## config.mk

```make
export PLATFORM = ihp-sg13g2
export DESIGN_NAME = acp_burst_reader
export DESIGN_NICKNAME = d
export VERILOG_FILES = /design/src/rtl/acp_pkg.sv /design/src/rtl/acp_burst_len.sv /design/src/rtl/acp_burst_reader.sv
export SDC_FILE = /design/constraint.sdc
export NUM_CORES = 1
export LEC_CHECK = 0
export ABC_CLOCK_PERIOD_IN_PS = 2000
export BUFFER_PORTS_ARGS = -buffer_cell sg13g2_buf_2
export CORE_UTILIZATION = 45
export CTS_BUF_LIST = sg13g2_buf_8 sg13g2_buf_16
export DETAILED_ROUTE_END_ITERATION = 8
export PLACE_DENSITY = 0.82
export RECOVER_POWER = 25
export SYNTH_ARGS = -nofsm -noshare
export SYNTH_HDL_FRONTEND = slang
export SYNTH_HIERARCHICAL = 1
export SYNTH_SLANG_ARGS = --single-unit
```

## constraint.sdc

```tcl
create_clock -name clk -period 2 [get_ports clk]
set_input_delay 0.1 -clock clk [delete_from_list [all_inputs] [get_ports clk]]
set_output_delay 0.1 -clock clk [all_outputs]
set_load 0.02 [all_outputs]
```

## src/rtl/acp_pkg.sv

```systemverilog
// Shared AXI3 constants and FSM state encoding for the ACP burst reader.
package acp_pkg;

   localparam logic [1:0] BURST_INCR  = 2'b01;
   localparam logic [2:0] SIZE_8B     = 3'b011;
   localparam logic [1:0] RESP_OKAY   = 2'b00;
   localparam int unsigned BOUNDARY_4K = 4096;
   // 8-byte beats that fit into one 4 KB page
   localparam int unsigned BEATS_PER_4K = BOUNDARY_4K / 8;

   typedef enum logic [1:0] {
      ST_IDLE = 2'd0,
      ST_ADDR = 2'd1,
      ST_DATA = 2'd2,
      ST_DONE = 2'd3
   } acp_state_t;

endpackage

```

## src/rtl/acp_burst_len.sv

```systemverilog
// Burst length picker: min(remaining beats, MAX_BURST, beats left in the 4 KB page).
module acp_burst_len
   import acp_pkg::*;
#(
   parameter int MAX_BURST = 16,
   parameter int CNT_W     = 16
) (
   input  logic [8:0]       addr_beat,   // address bits [11:3]: beat offset inside the page
   input  logic [CNT_W-1:0] remaining,
   output logic [4:0]       len
);

   logic [9:0] beats_left;
   logic [4:0] cap;

   // Combinational three-way minimum; result is 1..MAX_BURST whenever remaining > 0
   always_comb begin
      beats_left = 10'(BEATS_PER_4K) - {1'b0, addr_beat};
      if (remaining > CNT_W'(MAX_BURST)) cap = 5'(MAX_BURST);
      else                               cap = remaining[4:0];
      if ({5'd0, cap} > beats_left) len = beats_left[4:0];
      else                          len = cap;
   end

endmodule

```

## src/rtl/acp_burst_reader.sv

```systemverilog
// AXI3 read master for the Zynq S_AXI_ACP port: splits a (address, beat count)
// command into page-safe INCR bursts and streams the read data out unbuffered.
//
// Handshakes: every valid/ready pair transfers exactly one item on a rising clk
// edge where both are high; a valid, once raised, stays high with its payload
// stable until that edge (arvalid/araddr/arlen here, cmd_* and r* upstream).
module acp_burst_reader
   import acp_pkg::*;
#(
   parameter int         DATA_W      = 64,
   parameter int         MAX_BURST   = 16,
   parameter int         CNT_W       = 16,
   parameter logic [2:0] ARID_VAL    = 3'd0,
   parameter logic [3:0] ARCACHE_VAL = 4'b1111,
   parameter logic [4:0] ARUSER_VAL  = 5'b00001
) (
   input  logic              clk,
   input  logic              rst,
   input  logic              cmd_valid,
   output logic              cmd_ready,
   input  logic [31:0]       cmd_addr,
   input  logic [CNT_W-1:0]  cmd_beats,
   output logic [DATA_W-1:0] m_data,
   output logic              m_valid,
   input  logic              m_ready,
   output logic              m_last,
   output logic              busy,
   output logic              done,
   output logic              err,
   output logic [1:0]        dbg_state,
   output logic [31:0]       S_AXI_ACP_0_araddr,
   output logic [1:0]        S_AXI_ACP_0_arburst,
   output logic [3:0]        S_AXI_ACP_0_arcache,
   output logic [2:0]        S_AXI_ACP_0_arid,
   output logic [3:0]        S_AXI_ACP_0_arlen,
   output logic [1:0]        S_AXI_ACP_0_arlock,
   output logic [2:0]        S_AXI_ACP_0_arprot,
   output logic [3:0]        S_AXI_ACP_0_arqos,
   output logic [2:0]        S_AXI_ACP_0_arsize,
   output logic [4:0]        S_AXI_ACP_0_aruser,
   output logic              S_AXI_ACP_0_arvalid,
   input  logic              S_AXI_ACP_0_arready,
   input  logic [DATA_W-1:0] S_AXI_ACP_0_rdata,
   input  logic [2:0]        S_AXI_ACP_0_rid,
   input  logic              S_AXI_ACP_0_rlast,
   input  logic [1:0]        S_AXI_ACP_0_rresp,
   input  logic              S_AXI_ACP_0_rvalid,
   output logic              S_AXI_ACP_0_rready
);

   acp_state_t       state, state_n;
   logic [31:0]      addr_q;
   logic [CNT_W-1:0] rem_q;
   logic [3:0]       arlen_q;
   logic [4:0]       burst_left;
   logic             err_q;

   logic [4:0]       cur_len;
   logic [31:0]      addr_next;
   logic [31:0]      addr_in;
   logic [CNT_W-1:0] rem_in;
   logic [4:0]       len_n;
   logic             r_hs;
   logic             last_of_burst;
   logic             beat_bad;

   // Address/count that the next burst starts from: the command itself when idle,
   // otherwise the position just past the current beat/burst.
   assign cur_len       = {1'b0, arlen_q} + 5'd1;
   assign addr_next     = addr_q + {24'd0, cur_len, 3'b000};
   assign addr_in       = (state == ST_IDLE) ? (cmd_addr & 32'hFFFF_FFF8) : addr_next;
   assign rem_in        = (state == ST_IDLE) ? cmd_beats : rem_q - CNT_W'(1);
   assign r_hs          = (state == ST_DATA) && S_AXI_ACP_0_rvalid && m_ready;
   assign last_of_burst = (burst_left == 5'd1);
   // A foreign rid cannot be ours (single id, one burst in flight), so it is
   // treated like any other malformed beat.
   assign beat_bad      = (S_AXI_ACP_0_rresp != RESP_OKAY) ||
                          (S_AXI_ACP_0_rlast != last_of_burst) ||
                          (S_AXI_ACP_0_rid != ARID_VAL);

   acp_burst_len #(
      .MAX_BURST (MAX_BURST),
      .CNT_W     (CNT_W)
   ) u_len (
      .addr_beat (addr_in[11:3]),
      .remaining (rem_in),
      .len       (len_n)
   );

   // State register
   always_ff @(posedge clk or posedge rst) begin
      if (rst) state <= ST_IDLE;
      else     state <= state_n;
   end

   // Next-state logic
   always_comb begin
      state_n = state;
      case (state)
         ST_IDLE: if (cmd_valid) state_n = (cmd_beats == '0) ? ST_DONE : ST_ADDR;
         ST_ADDR: if (S_AXI_ACP_0_arready) state_n = ST_DATA;
         ST_DATA: if (r_hs && last_of_burst) state_n = (rem_in != '0) ? ST_ADDR : ST_DONE;
         ST_DONE: state_n = ST_IDLE;
         default: state_n = ST_IDLE;
      endcase
   end

   // Datapath: address, counters, registered arlen and sticky error
   always_ff @(posedge clk or posedge rst) begin
      if (rst) begin
         addr_q     <= '0;
         rem_q      <= '0;
         arlen_q    <= '0;
         burst_left <= '0;
         err_q      <= 1'b0;
      end else begin
         case (state)
            ST_IDLE: begin
               if (cmd_valid) begin
                  addr_q  <= addr_in;
                  rem_q   <= rem_in;
                  arlen_q <= 4'(len_n - 5'd1);
                  err_q   <= 1'b0;
               end
            end
            ST_ADDR: begin
               if (S_AXI_ACP_0_arready) burst_left <= cur_len;
            end
            ST_DATA: begin
               if (r_hs) begin
                  rem_q      <= rem_in;
                  burst_left <= burst_left - 5'd1;
                  if (beat_bad) err_q <= 1'b1;
                  if (last_of_burst) begin
                     addr_q  <= addr_in;
                     arlen_q <= 4'(len_n - 5'd1);
                  end
               end
            end
            default: ;
         endcase
      end
   end

   // Outputs decoded from state; R channel is a straight pass-through in DATA
   always_comb begin
      cmd_ready           = (state == ST_IDLE);
      busy                = (state != ST_IDLE);
      done                = (state == ST_DONE);
      err                 = err_q;
      dbg_state           = state;
      m_data              = S_AXI_ACP_0_rdata;
      m_valid             = (state == ST_DATA) && S_AXI_ACP_0_rvalid;
      m_last              = (state == ST_DATA) && S_AXI_ACP_0_rvalid && (rem_q == CNT_W'(1));
      S_AXI_ACP_0_rready  = (state == ST_DATA) && m_ready;
      S_AXI_ACP_0_arvalid = (state == ST_ADDR);
      S_AXI_ACP_0_araddr  = addr_q;
      S_AXI_ACP_0_arlen   = arlen_q;
      S_AXI_ACP_0_arburst = BURST_INCR;
      S_AXI_ACP_0_arsize  = SIZE_8B;
      S_AXI_ACP_0_arcache = ARCACHE_VAL;
      S_AXI_ACP_0_aruser  = ARUSER_VAL;
      S_AXI_ACP_0_arid    = ARID_VAL;
      S_AXI_ACP_0_arlock  = 2'b00;
      S_AXI_ACP_0_arprot  = 3'b000;
      S_AXI_ACP_0_arqos   = 4'b0000;
   end

endmodule
```

## ihp-sg13g2_excerpts/config.mk

```make
# From ihp-sg13g2/config.mk (excerpt)
# A value set with ?= is a default, which the design's own settings replace.
export DONT_USE_CELLS += \
sg13g2_lgcp_1 \
sg13g2_sighold \
sg13g2_slgcp_1 \
sg13g2_dfrbp_2
export IO_PLACER_V ?= Metal2
export IO_PLACER_H ?= Metal3
export CORE_MARGIN ?= 17.5
export PLACE_DENSITY ?= 0.65
export MIN_ROUTING_LAYER    ?= Metal2
export MAX_ROUTING_LAYER    ?= Metal5
```

## ihp-sg13g2_excerpts/tech.lef

```lef
# From ihp-sg13g2/lef/sg13g2_tech.lef (excerpt)
LAYER Metal2
  TYPE ROUTING ;
  DIRECTION VERTICAL ;
  PITCH 0.48 ;
  WIDTH 0.20 ;
END Metal2
LAYER Metal3
  TYPE ROUTING ;
  DIRECTION HORIZONTAL ;
  PITCH 0.42 ;
  WIDTH 0.20 ;
END Metal3
LAYER Metal4
  TYPE ROUTING ;
  DIRECTION VERTICAL ;
  PITCH 0.48 ;
  WIDTH 0.20 ;
END Metal4
LAYER Metal5
  TYPE ROUTING ;
  DIRECTION HORIZONTAL ;
  PITCH 0.42 ;
  WIDTH 0.20 ;
END Metal5
# From ihp-sg13g2/lef/sg13g2_stdcell.lef (excerpt)
SITE CoreSite
  CLASS CORE ;
  SIZE 0.48 BY 3.78 ;
END CoreSite
```

## ihp-sg13g2_excerpts/setRC.tcl

```tcl
# From ihp-sg13g2/setRC.tcl (excerpt)
# Resistance in kohm and capacitance in pF, per um of wire. Final timing uses extracted values instead.
set_layer_rc -layer Metal2 -resistance 2.53519E-03 -capacitance 1.69121E-04
set_layer_rc -layer Metal3 -resistance 1.54329E-03 -capacitance 1.82832E-04
set_layer_rc -layer Metal4 -resistance 6.31424E-04 -capacitance 1.66454E-04
set_layer_rc -layer Metal5 -resistance 6.84051E-04 -capacitance 8.57431E-05
set_wire_rc -signal -resistance 2.07259E-03 -capacitance 1.73072E-04
set_wire_rc -clock -resistance 2.48603E-03 -capacitance 1.44812E-04
```

## ihp-sg13g2_excerpts/cells.lib

```liberty
/* Parts of the Liberty data used for synthesis and timing (excerpt, values as in the source). It
   holds, for a selection of cell families, the type with the most total area after synthesis of run
   1. Some cells of the worst setup path after layout of run 1 are included. Some of that path's
   arcs have their delay table, with only the index points near the path's slews and loads. Where
   several tables fit an arc's edges, the slowest sets its delay; tables that set no delay on this
   path are left out. Further tables are examples, with their first few index points only.
   Everything else is left out. */
/* ihp-sg13g2/lib/sg13g2_stdcell_typ_1p20V_25C.lib */
library (sg13g2_stdcell_typ_1p20V_25C) {
  delay_model : table_lookup;
  capacitive_load_unit (1,pf);
  leakage_power_unit : "1pW";
  time_unit : "1ns";
  voltage_unit : "1V";
  nom_temperature : 25;
  nom_voltage : 1.2;
  operating_conditions (sg13g2_stdcell_typ_1p20V_25C) {
    process : 1;
    temperature : 25;
    voltage : 1.2;
  }
  lu_table_template (TIMING_DELAY_7x7ds1) {
    variable_1 : input_net_transition;
    variable_2 : total_output_net_capacitance;
  }
  power_lut_template (passive_POWER_7x1ds1) {
    variable_1 : input_transition_time;
  }
  cell (sg13g2_and2_1) {
    area : 9.072;
    pin (X) {
      direction : "output";
      function : "(A*B)";
      timing () {
        related_pin : "A";
        timing_sense : positive_unate;
        timing_type : combinational;
        cell_fall (TIMING_DELAY_7x7ds1) {
          index_1 ("0.0186, 0.0966, 0.174");
          index_2 ("0.001, 0.0234, 0.039");
          values ( \
            "0.0563805, 0.112298, 0.147222", \
            "0.0899375, 0.147249, 0.182314", \
            "0.110853, 0.169767, 0.205039" \
          );
        }
      }
    }
    pin (A) {
      direction : "input";
      capacitance : 0.00254256;
    }
    pin (B) {
      direction : "input";
      capacitance : 0.00253612;
    }
  }
  cell (sg13g2_buf_1) {
    area : 7.2576;
    cell_leakage_power : 110.317;
    pin (X) {
      direction : "output";
      function : "A";
    }
    pin (A) {
      direction : "input";
      capacitance : 0.00226339;
    }
  }
  cell (sg13g2_dfrbpq_1) {
    area : 48.9888;
    cell_leakage_power : 510.516;
    pin (Q) {
      direction : "output";
      function : "IQ";
    }
    pin (CLK) {
      direction : "input";
      capacitance : 0.00276968;
      internal_power () {
        rise_power (passive_POWER_7x1ds1) {
          index_1 ("0.0186, 0.0966");
          values ( \
            "0.0110468, 0.0106605" \
          );
        }
      }
    }
    pin (D) {
      direction : "input";
      capacitance : 0.00141962;
    }
    pin (RESET_B) {
      direction : "input";
      capacitance : 0.00508666;
    }
    ff (IQ,IQN) {
      clear : "RESET_B'";
      clocked_on : "CLK";
      next_state : "D";
    }
  }
  cell (sg13g2_nand3_1) {
    area : 9.072;
    pin (Y) {
      direction : "output";
      function : "!(A*B*C)";
      timing () {
        related_pin : "B";
        timing_sense : negative_unate;
        timing_type : combinational;
        cell_fall (TIMING_DELAY_7x7ds1) {
          index_1 ("0.0186, 0.0966, 0.174");
          index_2 ("0.001, 0.0234");
          values ( \
            "0.0533148, 0.188643", \
            "0.0793009, 0.223065", \
            "0.0964369, 0.254611" \
          );
        }
      }
    }
    pin (A) {
      direction : "input";
      capacitance : 0.00287977;
    }
    pin (B) {
      direction : "input";
      capacitance : 0.00300949;
    }
    pin (C) {
      direction : "input";
      capacitance : 0.00297917;
    }
  }
  cell (sg13g2_nor4_2) {
    area : 21.7728;
    pin (Y) {
      direction : "output";
      function : "!(A+B+C+D)";
      timing () {
        related_pin : "B";
        timing_sense : negative_unate;
        timing_type : combinational;
        cell_rise (TIMING_DELAY_7x7ds1) {
          index_1 ("0.0186, 0.0966");
          index_2 ("0.001, 0.0468");
          values ( \
            "0.106402, 0.381209", \
            "0.131772, 0.407908" \
          );
        }
      }
    }
    pin (A) {
      direction : "input";
      capacitance : 0.00575888;
    }
    pin (B) {
      direction : "input";
      capacitance : 0.00571716;
    }
    pin (C) {
      direction : "input";
      capacitance : 0.00567206;
    }
    pin (D) {
      direction : "input";
      capacitance : 0.00553397;
    }
  }
  cell (sg13g2_o21ai_1) {
    area : 9.072;
    cell_leakage_power : 126.64;
    pin (Y) {
      direction : "output";
      function : "!((A1+A2)*B1)";
    }
    pin (A1) {
      direction : "input";
      capacitance : 0.00337155;
    }
    pin (A2) {
      direction : "input";
      capacitance : 0.0033406;
    }
    pin (B1) {
      direction : "input";
      capacitance : 0.00320963;
    }
  }
  cell (sg13g2_or4_1) {
    area : 14.5152;
    pin (X) {
      direction : "output";
      function : "(A+B+C+D)";
      timing () {
        related_pin : "A";
        timing_sense : positive_unate;
        timing_type : combinational;
        cell_fall (TIMING_DELAY_7x7ds1) {
          index_1 ("0.0186, 0.0966, 0.174");
          index_2 ("0.001, 0.0234, 0.039");
          values ( \
            "0.186325, 0.273292, 0.314355", \
            "0.21251, 0.299456, 0.341238", \
            "0.231399, 0.318971, 0.360401" \
          );
        }
      }
    }
    pin (A) {
      direction : "input";
      capacitance : 0.00258785;
    }
    pin (B) {
      direction : "input";
      capacitance : 0.00249715;
    }
    pin (C) {
      direction : "input";
      capacitance : 0.00246439;
    }
    pin (D) {
      direction : "input";
      capacitance : 0.00238229;
    }
  }
  cell (sg13g2_xnor2_1) {
    area : 14.5152;
    pin (Y) {
      direction : "output";
      function : "!(A^B)";
      timing () {
        related_pin : "B";
        timing_sense : positive_unate;
        timing_type : combinational;
        when : "A";
        cell_rise (TIMING_DELAY_7x7ds1) {
          index_1 ("0.0186, 0.0966, 0.174");
          index_2 ("0.001, 0.0234");
          values ( \
            "0.0680719, 0.134896", \
            "0.100331, 0.168662", \
            "0.121679, 0.190904" \
          );
        }
      }
    }
    pin (A) {
      direction : "input";
      capacitance : 0.00562179;
    }
    pin (B) {
      direction : "input";
      capacitance : 0.00508831;
    }
  }
}
```

## Word level (Yosys, flattened, before mapping)

Index checks and enable logic that the tools add are counted.

| word-level totals | value |
|---|---|
| flip-flop bits (word level) | 60 |

| cells by class | value |
|---|---|
| equality and inequality tests | 12 |
| $add $sub $neg | 6 |
| reduce and logical (&&, ||, !) cells | 20 |
| multiplexer cells | 28 |
| $lt $le $gt $ge | 2 |

Operators with widths:

| kind | number |
|---|---|
| 32-bit two-way mux | 4 |
| 32-bit one-hot mux with 2 select lines | 1 |
| 16-bit two-way mux | 3 |
| 32-bit by 8-bit adder with 32-bit output | 1 |
| 16-bit one-hot mux with 2 select lines | 1 |
| 16-bit by 1-bit equality test with 1-bit output, second input constant | 1 |
| 16-bit by 5-bit > comparator with 1-bit output, second input constant | 1 |
| 16-bit logical NOT | 1 |
| 4-bit two-way mux | 4 |
| 16-bit nonzero test | 1 |
| 16-bit by 1-bit subtractor with 16-bit output, second input constant | 1 |
| 5-bit two-way mux | 3 |
| 5-bit by 10-bit > comparator with 1-bit output | 1 |
| 2-bit two-way mux | 5 |
| 5-bit one-hot mux with 2 select lines | 1 |
| 10-bit by 9-bit subtractor with 10-bit output, first input constant | 1 |
| 3-bit AND reduction | 3 |
| 2-bit != test, second input constant | 4 |
| 2-bit one-hot mux with 4 select lines | 1 |
| 4-bit one-hot mux with 2 select lines | 1 |
| 4-bit AND reduction | 2 |
| 2-bit nonzero test | 4 |
| 4-bit by 1-bit adder with 5-bit output, second input constant | 1 |
| 5-bit by 1-bit equality test with 1-bit output, second input constant | 1 |
| 12 further kinds | 21 |

## Longest topological paths before layout

Gate-level depths: netlist of run 1.

| depth | value |
|---|---|
| depth in word-level cells | 10 |
| mapped depth | 18 |
| depth with buffers taken out | 15 |

## By module

Netlist of run 1, hierarchy kept.

Modules (own cells, without submodules):

| module | cells an instance | instances | area an instance (µm²) | sequential area each (µm²) |
|---|---|---|---|---|
| acp_burst_reader | 628 | 1 | 8,407.8 | 2,792.4 |
| acp_burst_len | 66 | 1 | 722.1 | 0.0 |

## Worst setup path after synthesis of run 1

No wires, ideal clock.

| timing path | value |
|---|---|
| path type | flip-flop to flip-flop |
| from | reg state[1] (netlist: dbg_state[1]) |
| to | reg arlen_q[3] (netlist: S_AXI_ACP_0_arlen[3]) |
| buffers on the path | 5 |
| stages on the path, launching flop included | 18 |
| slack | -0.335 ns |
| period minus slack after synthesis | 2.335 ns |
| arrival | 2.209 ns |
| library setup time | 0.126 ns |
| cell sequence | dfrbpq_1 > buf_4 > or2_1 > buf_2 > buf_1 > buf_1 > nor2_1 > a21oi_1 > buf_16 > o21ai_1 > a21o_1 > a221oi_1 > a21oi_1 > nand2b_2 > o21ai_1 > nor3_1 > xnor2_1 > o21ai_1 |

| on the way | value |
|---|---|
| elaborated cells on any way between the ends | 21 |
| classes of those cells | add/sub (2); order compare (2); eq/ne (4); mux (8); reduce/logical (5) |

RTL lines:

| what | RTL line | RTL |
|---|---|---|
| from (decl) | acp_burst_reader.sv:51 | `acp_state_t state, state_n;` |
| from (signal assigned) | acp_burst_reader.sv:93 | `else state <= state_n;` |
| 2-bit logical NOT * | acp_burst_reader.sv:71 | `assign addr_in = (state == ST_IDLE) ? (cmd_addr & 32'hFFFF_FFF8) : addr_next;` |
| 32-bit two-way mux * | acp_burst_reader.sv:71 |  |
| net addr_in[3] | acp_burst_reader.sv:60 | `logic [31:0] addr_in;` |
| 10-bit by 9-bit subtractor with 10-bit output * | acp_burst_len.sv:18 | `beats_left = 10'(BEATS_PER_4K) - {1'b0, addr_beat};` |
| 5-bit by 10-bit > comparator with 1-bit output | acp_burst_len.sv:21 | `if ({5'd0, cap} > beats_left) len = beats_left[4:0];` |
| 4-bit two-way mux * | acp_burst_len.sv:21 |  |
| net len_n[0] | acp_burst_reader.sv:62 | `logic [4:0] len_n;` |
| 4-bit by 1-bit subtractor with 4-bit output * | acp_burst_reader.sv:122, acp_burst_reader.sv:136 |  |
| 4-bit two-way mux | acp_burst_reader.sv:134 | `if (last_of_burst) begin` |
| 4-bit two-way mux | acp_burst_reader.sv:130 | `if (r_hs) begin` |
| 4-bit one-hot mux with 2 select lines * | acp_burst_reader.sv:117 | `case (state)` |
| to (signal assigned) | acp_burst_reader.sv:122 | `arlen_q <= 4'(len_n - 5'd1);` |
| to (signal assigned) | acp_burst_reader.sv:136 | `arlen_q <= 4'(len_n - 5'd1);` |
| to (decl) | acp_burst_reader.sv:54 | `logic [3:0] arlen_q;` |

The timed path passes the listed nets; every way through them passes the cells marked *. The select of a mux whose other input is x is not followed.
A chain may end at the register's enable or synchronous reset.

## Worst setup path in the final report of run 1

| timing path | value |
|---|---|
| from | reg rem_q[0] |
| to | reg arlen_q[2] (netlist: S_AXI_ACP_0_arlen[2]) |

| on the way | value |
|---|---|
| word-level cells in the longest chain between the ends | 10 |
| elaborated cells on any way between the ends | 11 |
| classes of those cells | add/sub (2); order compare (2); mux (7) |

RTL lines:

| what | RTL line | RTL |
|---|---|---|
| from (decl) | acp_burst_reader.sv:53 | `logic [CNT_W-1:0] rem_q;` |
| from (signal assigned) | acp_burst_reader.sv:121 | `rem_q <= rem_in;` |
| from (signal assigned) | acp_burst_reader.sv:131 | `rem_q <= rem_in;` |
| 16-bit by 1-bit subtractor with 16-bit output * | acp_burst_reader.sv:72 | `assign rem_in = (state == ST_IDLE) ? cmd_beats : rem_q - CNT_W'(1);` |
| 16-bit two-way mux * | acp_burst_reader.sv:72 |  |
| net rem_in[6] | acp_burst_reader.sv:61 | `logic [CNT_W-1:0] rem_in;` |
| 16-bit by 5-bit > comparator with 1-bit output * | acp_burst_len.sv:19 | `if (remaining > CNT_W'(MAX_BURST)) cap = 5'(MAX_BURST);` |
| 5-bit two-way mux * | acp_burst_len.sv:19 |  |
| 5-bit by 10-bit > comparator with 1-bit output | acp_burst_len.sv:21 |  |
| 4-bit two-way mux * | acp_burst_len.sv:21 |  |
| net len_n[0] | acp_burst_reader.sv:62 |  |
| 4-bit by 1-bit subtractor with 4-bit output * | acp_burst_reader.sv:122, acp_burst_reader.sv:136 |  |
| 4-bit two-way mux | acp_burst_reader.sv:134 |  |
| 4-bit two-way mux | acp_burst_reader.sv:130 |  |
| 4-bit one-hot mux with 2 select lines * | acp_burst_reader.sv:117 |  |

Marks and branches as above.

## Use of the excerpt's cells after synthesis of run 1

Instances and area:

| cell | number | area of all instances (µm²) |
|---|---|---|
| dfrbpq_1 | 57 | 2,792.4 |
| buf_1 | 117 | 849.1 |
| o21ai_1 | 55 | 499.0 |
| xnor2_1 | 17 | 246.8 |
| nand3_1 | 23 | 208.7 |
| and2_1 | 22 | 199.6 |
| nor4_2 | 6 | 130.6 |
| or4_1 | 6 | 87.1 |
| types not in the excerpt (35) | 391 | 4,116.7 |
| all cells | 694 | 9,129.9 |

## Worst setup path after layout of run 1, arc by arc

Extracted parasitics: loads include the wires, and delays are computed at the effective capacitance, not at the whole load.

| start of the path | value |
|---|---|
| path type | flip-flop to flip-flop |
| launch clock arrival | 0.2860 ns |

Arcs:

| cell | arc | transitions | input wire delay (ns) | input slew (ns) | load capacitance (pF) | cell delay (ns) | arrival at the output (ns) |
|---|---|---|---|---|---|---|---|
| dfrbpq_1 | CLK to Q | rise to fall | 0.0000 | 0.0256 | 0.0081 | 0.1749 | 0.4609 |
| or4_1 | A to X | fall to fall | 0.0001 | 0.0337 | 0.0111 | 0.2306 | 0.6915 |
| buf_4 | A to X | fall to fall | 0.0001 | 0.0666 | 0.0454 | 0.1160 | 0.8076 |
| buf_1 | A to X | fall to fall | 0.0009 | 0.0491 | 0.0114 | 0.0915 | 0.9000 |
| nor3_2 | C to Y | fall to rise | 0.0001 | 0.0446 | 0.0104 | 0.0972 | 0.9972 |
| xnor2_1 | B to Y | rise to rise | 0.0001 | 0.1007 | 0.0061 | 0.1171 | 1.1144 |
| o21ai_1 | A2 to Y | rise to fall | 0.0001 | 0.0892 | 0.0136 | 0.1195 | 1.2339 |
| nor4_2 | B to Y | fall to rise | 0.0002 | 0.0963 | 0.0079 | 0.1733 | 1.4074 |
| nand3_1 | B to Y | rise to fall | 0.0001 | 0.1282 | 0.0052 | 0.1145 | 1.5219 |
| buf_4 | A to X | fall to fall | 0.0000 | 0.0774 | 0.0235 | 0.1062 | 1.6282 |
| and2_1 | A to X | fall to fall | 0.0007 | 0.0334 | 0.0098 | 0.0848 | 1.7137 |
| a21o_2 | B1 to X | fall to fall | 0.0002 | 0.0407 | 0.0110 | 0.1422 | 1.8561 |
| o21ai_1 | A2 to Y | fall to rise | 0.0002 | 0.0414 | 0.0038 | 0.0872 | 1.9436 |
| o21ai_1 | B1 to Y | rise to fall | 0.0000 | 0.0764 | 0.0139 | 0.1085 | 2.0520 |
| buf_1 | A to X | fall to fall | 0.0001 | 0.0981 | 0.0053 | 0.0968 | 2.1489 |
| o21ai_1 | A2 to Y | fall to rise | 0.0001 | 0.0284 | 0.0033 | 0.0785 | 2.2274 |
| nor2b_2 | B_N to Y | rise to rise | 0.0000 | 0.0741 | 0.0054 | 0.1186 | 2.3460 |
| o21ai_1 | A2 to Y | rise to fall | 0.0000 | 0.0475 | 0.0021 | 0.0526 | 2.3987 |

| end of the path | value |
|---|---|
| arrival | 2.3987 ns |
| data required time | 2.1662 ns |
| slack | -0.2325 ns |

==> impl_metrics.ini, run 1 <==
[outcome]
status = finished, violations left
violations = max-fanout violations, negative setup slack

[hold_path]
worstHoldStart = cmd_addr[12]
hold_end = S_AXI_ACP_0_araddr[12]
hold_class = input pin to flip-flop
hold_depth = 3

[cells_and_area]
fill_cells = 1074
drive_gt1_share_pct = 21.28
nNetsFinal = 1004
final_cell_mix = 153 x buf_1, 121 x buf_2, 55 x o21ai_1
utilization_pct = 57.73
antennaDiodeCount = 0
final_common_cell = buf_1
synthToLayoutAreaGrowth_pct = 25.66

[critical_path]
critPathSlowestCell = or4_1
worstSetupStartpointType = flip-flop
worstPathCellList = or4_1 > buf_4 > buf_1 > nor3_2 > xnor2_1 > o21ai_1 > nor4_2 > nand3_1 > buf_4 > and2_1 > a21o_2 > o21ai_1 > o21ai_1 > buf_1 > o21ai_1 > nor2b_2 > o21ai_1
cp_max_fo = 8
rr_worst_depth = 17
slowest_delay_ns = 0.23
reg2reg_to = S_AXI_ACP_0_arlen[2]
r2r_start = rem_q[0]
cp.arrival_ns = 2.40
cpMostUsedCell = o21ai_1
end_kind = flip-flop
worstPathRequired_ns = 2.17
worstSetupPathType = flip-flop to flip-flop
reg2reg_slack_ns = -0.23

[yosys]
syn_avg_cell_area_um2 = 13.16
ys_ff_latch = 57
synth_flop_cell = dfrbpq_1
ys.warnings.count = 4
ys_seq_area_share_pct = 30.58
synthDistinctLibCells = 43
synthesis.area_um2 = 9130
syn_inst = 694

[sta]
drv_fanout = 1
slew_headroom_pct = 82.83
setup_viol = 4
fin_worst_skew_ns = 0.006867
slew_viol_final = 0
worst_slew_pin_slew_ns = 0.4305
fin_crit_sh_pct = 111.6
rsz0062_at_grt = yes
worst_slack_ns = -0.2325
max_freq_mhz = 447.9
fin_crit_ns = 2.233
finalHoldViolations = 0
tns_ns = -0.7300

[die]
die_x_um = 177.4
ios = 260
core_area_um2 = 19870
die_h_um = 177.4
num_rows = 37
dieArea_um2 = 31490
taps = 0
initial_utilization_pct = 45.95

[clocking]
cts_made_buffers = 17
htreeDepth = 4
insertion_delay_ns = 0.29
clkTransAtPathRegs_ns = 0.03
cts_max_path_buffers = 2
cts-root-buf = buf_8
cts.sinks = 57
cts_tree = done

[detailed_routing]
wl_metal4_um = 1406
wl_um = 22580
wirelength_metal2_um = 11290
final_antenna_net_count = 0
wl_metal3_um = 9879
drc = 0
drt-pass1-iter-count = 5
routed-via-count = 5474
highest_layer = Metal4
wl_per_cell_um = 25.28
drtIter0Drc = 441
vias_per_cell = 6.130

[flow_run]
maxCapViolations = 0

[pwr]
switching_share_pct = 38.30
p_total_w = 0.009136
comb_power_share_pct = 53.4
p_sw_w = 0.003499
ir_drop_mv = 11.05
p_int_w = 0.005637
p_clk_share_pct = 18.4
seqPwrFrac_pct = 28.2
p_leak_nw = 604.2
power_density_nw_per_um2 = 796.3

[grt]
overflow = 0
grt_use_total_pct = 9.565
grt_pass1_wl_um = 34730
antenna_found_initial = 0
grt_pass1_vias = 5386
grt_max_degree = 17

[placement]
dp_slack_ns = -0.1694
place_congestion = 0.5645
io_buffers = 99
hpwlAfterDp_um = 17490
-- cells by family (layout without fill, tap and decap cells) --
group,count (synthesis),after routing,share of synthesized area [%]
buffers and inverters,172,344,15.66
multiplexers,22,22,4.372
flip-flops,57,57,30.58
XOR/XNOR,24,24,3.816
AND/OR/NAND/NOR,282,282,30.31
AO/OA/AOI/OAI,135,135,15.10
other,2,29,0.1590
-- per-stage QoR --
stage                     cell area [µm²]  instances  hold WS (ns)
final                               11470        893       0.01776
after global routing                11470        893       0.02104
after CTS                           11440        893     0.0003867
after detailed placement            10250        832        0.2001
after global placement              10250        832        0.2001
after floorplan                      9488        721        0.1721
-- layout make-up --
cell class                      instances  area [µm²]  share of cell area [%]
Clock buffer                           17       749.3                   6.532
Clock inverter                         15       81.65                  0.7117
Inverter                               24       132.5                   1.155
Multi-Input combinational cell        463        5044                   43.97
Sequential cell                        57        2803                   24.43
Tie cell                               29       210.5                   1.835
Timing Repair Buffer                  288        2451                   21.37
-- power groups by stage --
stage | Sequential [W] | Clock [W] | Combinational (W)
3_3_place_gp | 0.00256 | 0 | 0.00444
2_1_floorplan | 0.00272 | 0 | 0.00316
3_5_place_dp | 0.00258 | 0 | 0.00454
6_report | 0.00257 | 0.00168 | 0.00488
5_1_grt | 0.00262 | 0.00175 | 0.00538
4_1_cts | 0.00257 | 0.00170 | 0.00476
-- how the worst max path moves through the flow --
stage                           from              endpoint  slack, ns  cells past startpoint
3_5_place_dp                rem_q[0]  S_AXI_ACP_0_arlen[3]      -0.17                     16
2_1_floorplan   S_AXI_ACP_0_arlen[3]  S_AXI_ACP_0_arlen[3]      -0.14                     18
6_report                    rem_q[0]  S_AXI_ACP_0_arlen[2]      -0.23                     17
4_1_cts        S_AXI_ACP_0_araddr[4]  S_AXI_ACP_0_arlen[3]      -0.14                     16
5_1_grt        S_AXI_ACP_0_araddr[4]  S_AXI_ACP_0_arlen[2]      -0.39                     18
3_3_place_gp                rem_q[6]  S_AXI_ACP_0_arlen[3]       -0.1                     15
-- synth_stat cells, types with 7 or more instances --
master | n | area (µm²)
o21ai_1 | 55 | 499.0
nand4_1 | 19 | 206.8
and2_1 | 22 | 199.6
nor4_1 | 26 | 283.0
nand3b_1 | 8 | 101.6
nand2b_1 | 15 | 136.1
nor3_1 | 17 | 154.2
or3_1 | 8 | 101.6
nor2_1 | 47 | 341.1
or2_1 | 11 | 99.79
nand3_1 | 23 | 208.7
nor2b_1 | 12 | 108.9
a21oi_1 | 43 | 390.1
a221oi_1 | 13 | 188.7
buf_1 | 117 | 849.1
inv_1 | 23 | 125.2
xor2_1 | 7 | 101.6
buf_2 | 16 | 145.2
mux2_1 | 22 | 399.2
a21o_1 | 16 | 203.2
xnor2_1 | 17 | 246.8
and3_1 | 10 | 127.0
dfrbpq_1 | 57 | 2792
buf_4 | 8 | 116.1
nand2_1 | 36 | 261.3
and4_1 | 8 | 116.1
-- state kept, by name, summed over array words and instances (netlist names) --
name / flops
S_AXI_ACP_0_araddr: 29
S_AXI_ACP_0_arlen: 4
rem_q: 16
burst_left: 5
dbg_state: 2
err: 1
-- repair_timing --
action | 4_1_cts | 5_1_grt
setup buffers | 22 | 8
endpoints found under the setup margin | 4 | 6
pin swaps | 13 | 18
hold buffers | 7 | 0
hold endpoints to repair | 7 | 0
gates resized for setup | 12 | 6
-- metal layers --
metal   up-vias  global-route usage [%]
Metal5        -                       0
Metal4        0                  0.4884
Metal3      277                   14.91
Metal2     2466                   23.86
Metal1     2731                       -
-- worst max-delay path, delay by kind of cell, from the launching register on --
family	cells	cell delay (ns)
buf+inv	4	0.42
xor+xnor	1	0.12
flops	1	0.17
compound gates	6	0.59
simple gates	6	0.81
Power figures use the tool's default switching activity.
==> run 2: changes to the inputs <==
Settings changed: ABC_CLOCK_PERIOD_IN_PS 2000 to 2700, CORE_UTILIZATION 45 to 50, CTS_CLUSTER_SIZE set to 8, PLACE_DENSITY 0.82 to 0.87.
Clock period 2 ns to 2.7 ns, I/O delays scaled along.
==> run 2 against run 1 <==
Compared with the run above:
- the run ends with max-fanout violations unresolved
- routed wire length down 11%
- global-route usage is 0.19 points lower
- utilization is 0.51 points lower
- die area fell by 8.1%
- combinational power fell by 43%
- clock power down 27%
- non-clock buffer count is 127 lower
- register-to-register slack better by 0.40 ns
==> impl_metrics.ini, run 2 (synthesized netlist as in run 1, its figures left out) <==
[cells_and_area]
antennaDiodeCount = 0
final_common_cell = buf_2
largest_register_ff_count = 29
fill_cells = 988
multiInputGateArea_um2 = 4893
final_cell_mix = 100 x buf_2, 60 x buf_1, 57 x dfrbpq_1
regArea_um2 = 2792
synthToLayoutAreaGrowth_pct = 11.45
drive_gt1_share_pct = 17.81
nNetsFinal = 877
utilization_pct = 57.22

[critical_path]
worstPathRequired_ns = 2.87
reg2reg_to = S_AXI_ACP_0_arlen[3]
worstSetupPathType = flip-flop to flip-flop
cp.arrival_ns = 2.70
worstPathCellList = or4_1 > buf_1 > nor3_1 > mux2_1 > or2_1 > nor4_1 > nand3_1 > and2_1 > a21o_2 > o21ai_1 > o21ai_1 > nor3_1 > xnor2_1 > o21ai_1
reg2reg_slack_ns = 0.17
critPathSlowestCell = or4_1
end_kind = flip-flop
r2r_start = rem_q[1]
cp_max_fo = 7
worstSetupStartpointType = flip-flop
slowest_delay_ns = 0.31
cpMostUsedCell = o21ai_1
rr_worst_depth = 14

[sta]
fin_crit_ns = 2.532
setup_viol = 0
fin_crit_sh_pct = 93.79
worst_slew_pin_slew_ns = 0.3368
tns_ns = 0
slew_headroom_pct = 86.57
finalHoldViolations = 0
rsz0062_at_grt = no
drv_fanout = 1
fin_worst_skew_ns = 0.006279
max_freq_mhz = 394.9
slew_viol_final = 0

[detailed_routing]
wl_um = 19990
vias_per_cell = 6.401
routed-via-count = 4852
drt-pass1-iter-count = 4
drc = 0
wl_per_cell_um = 26.38
final_antenna_net_count = 0
drtIter0Drc = 412

[grt]
grt_max_degree = 17
overflow = 0
grt_use_total_pct = 9.374
grt_pass1_wl_um = 30660
antenna_found_initial = 0
grt_pass1_vias = 4666

[clocking]
clkTransAtPathRegs_ns = 0.03
cts-root-buf = buf_8
cts_made_buffers = 17
cts_tree = done
insertion_delay_ns = 0.29
cts_max_path_buffers = 2
htreeDepth = 4
cts_resized = 0
cts.sinks = 57

[die]
die_x_um = 170.1
dieArea_um2 = 28940
die_h_um = 170.1
ios = 260
core_area_um2 = 17780
taps = 0
initial_utilization_pct = 51.35
num_rows = 35

[placement]
io_buffers = 99
hpwlAfterDp_um = 15790
place_congestion = 0.5531

[pwr]
ir_drop_mv = 8.591
power_density_nw_per_um2 = 590.3
p_leak_nw = 535.3

[hold_path]
hold_class = input pin to flip-flop
hold_end = S_AXI_ACP_0_araddr[28]
worstHoldStart = cmd_addr[28]
hold_depth = 3

[outcome]
status = finished, violations left
violations = max-fanout violations

[flow_run]
maxCapViolations = 0
[run 2: cell count changes in the layout (fill, tap and decap cells not counted), sizes merged]
cell,before,now
inv,39,31
buf,298,177
dlygate4sd3,7,1
[run 2: layer usage]
metal	routed length, µm	vias to the layer above	global-route usage (%)
Metal3	8787	168	14.19
Metal2	10430	2218	24.22
Metal1	-	2466	-
Metal4	780	0	0.2050
Metal5	0	-	0
[run 2: worst max-delay path by stage]
stage,start,endpoint,cells after the start
after floorplan,dbg_state[1],S_AXI_ACP_0_arlen[3],17
after global placement,S_AXI_ACP_0_arlen[0],S_AXI_ACP_0_arlen[3],15
after detailed placement,S_AXI_ACP_0_arlen[0],S_AXI_ACP_0_arlen[3],15
after CTS,S_AXI_ACP_0_arlen[0],S_AXI_ACP_0_arlen[3],15
after global routing,dbg_state[0],S_AXI_ACP_0_arlen[3],14
final,rem_q[1],S_AXI_ACP_0_arlen[3],14
[run 2: power by group]
part	switching, W	internal [W]	total (W)
Sequential	0.000315	0.00169	0.00200
Combinational	0.00164	0.00114	0.00278
Clock	0.000333	0.000892	0.00123
Total	0.00229	0.00372	0.00601
[run 2: cell type report]
cell class / count / share of cell area [%]
clock buffers: 17 / 7.364
tie cells: 29 / 2.068
multi-input cells: 463 / 48.09
clock inverters: 7 / 0.3745
repair buffers: 161 / 13.36
inverters: 24 / 1.302
flip-flops and latches: 57 / 27.44
[run 2: what timing repair did]
action	4_1_cts	5_1_grt
setup buffers	0	2
hold endpoints to repair	1	0
hold buffers	1	0
setup endpoints to repair	0	2
[run 2: worst max-delay path: cells and delay by family, from the launching register on]
family                    cells  cell delay (ns)
and+or+nand+nor               7             1.27
AOI/OAI and AO/OA             4             0.43
buffers and inverters         1             0.16
xor gates and xnor gates      1             0.13
muxes                         1             0.20
DFF                           1             0.23
[run 2: metrics by stage]
stage	area, µm²	worst slack, ns	total power, W	std cells	hold WS, ns
final	10180	0.1677	0.006007	758	0.04061
after floorplan	9326	0.3652	0.004228	721	0.2071
after CTS	10160	0.1695	0.005985	756	0.02140
after detailed placement	9355	0.1833	0.004723	731	0.2701
after global routing	10180	0.0008680	0.006411	758	0.02307
after global placement	9355	0.2312	0.004656	731	0.2701
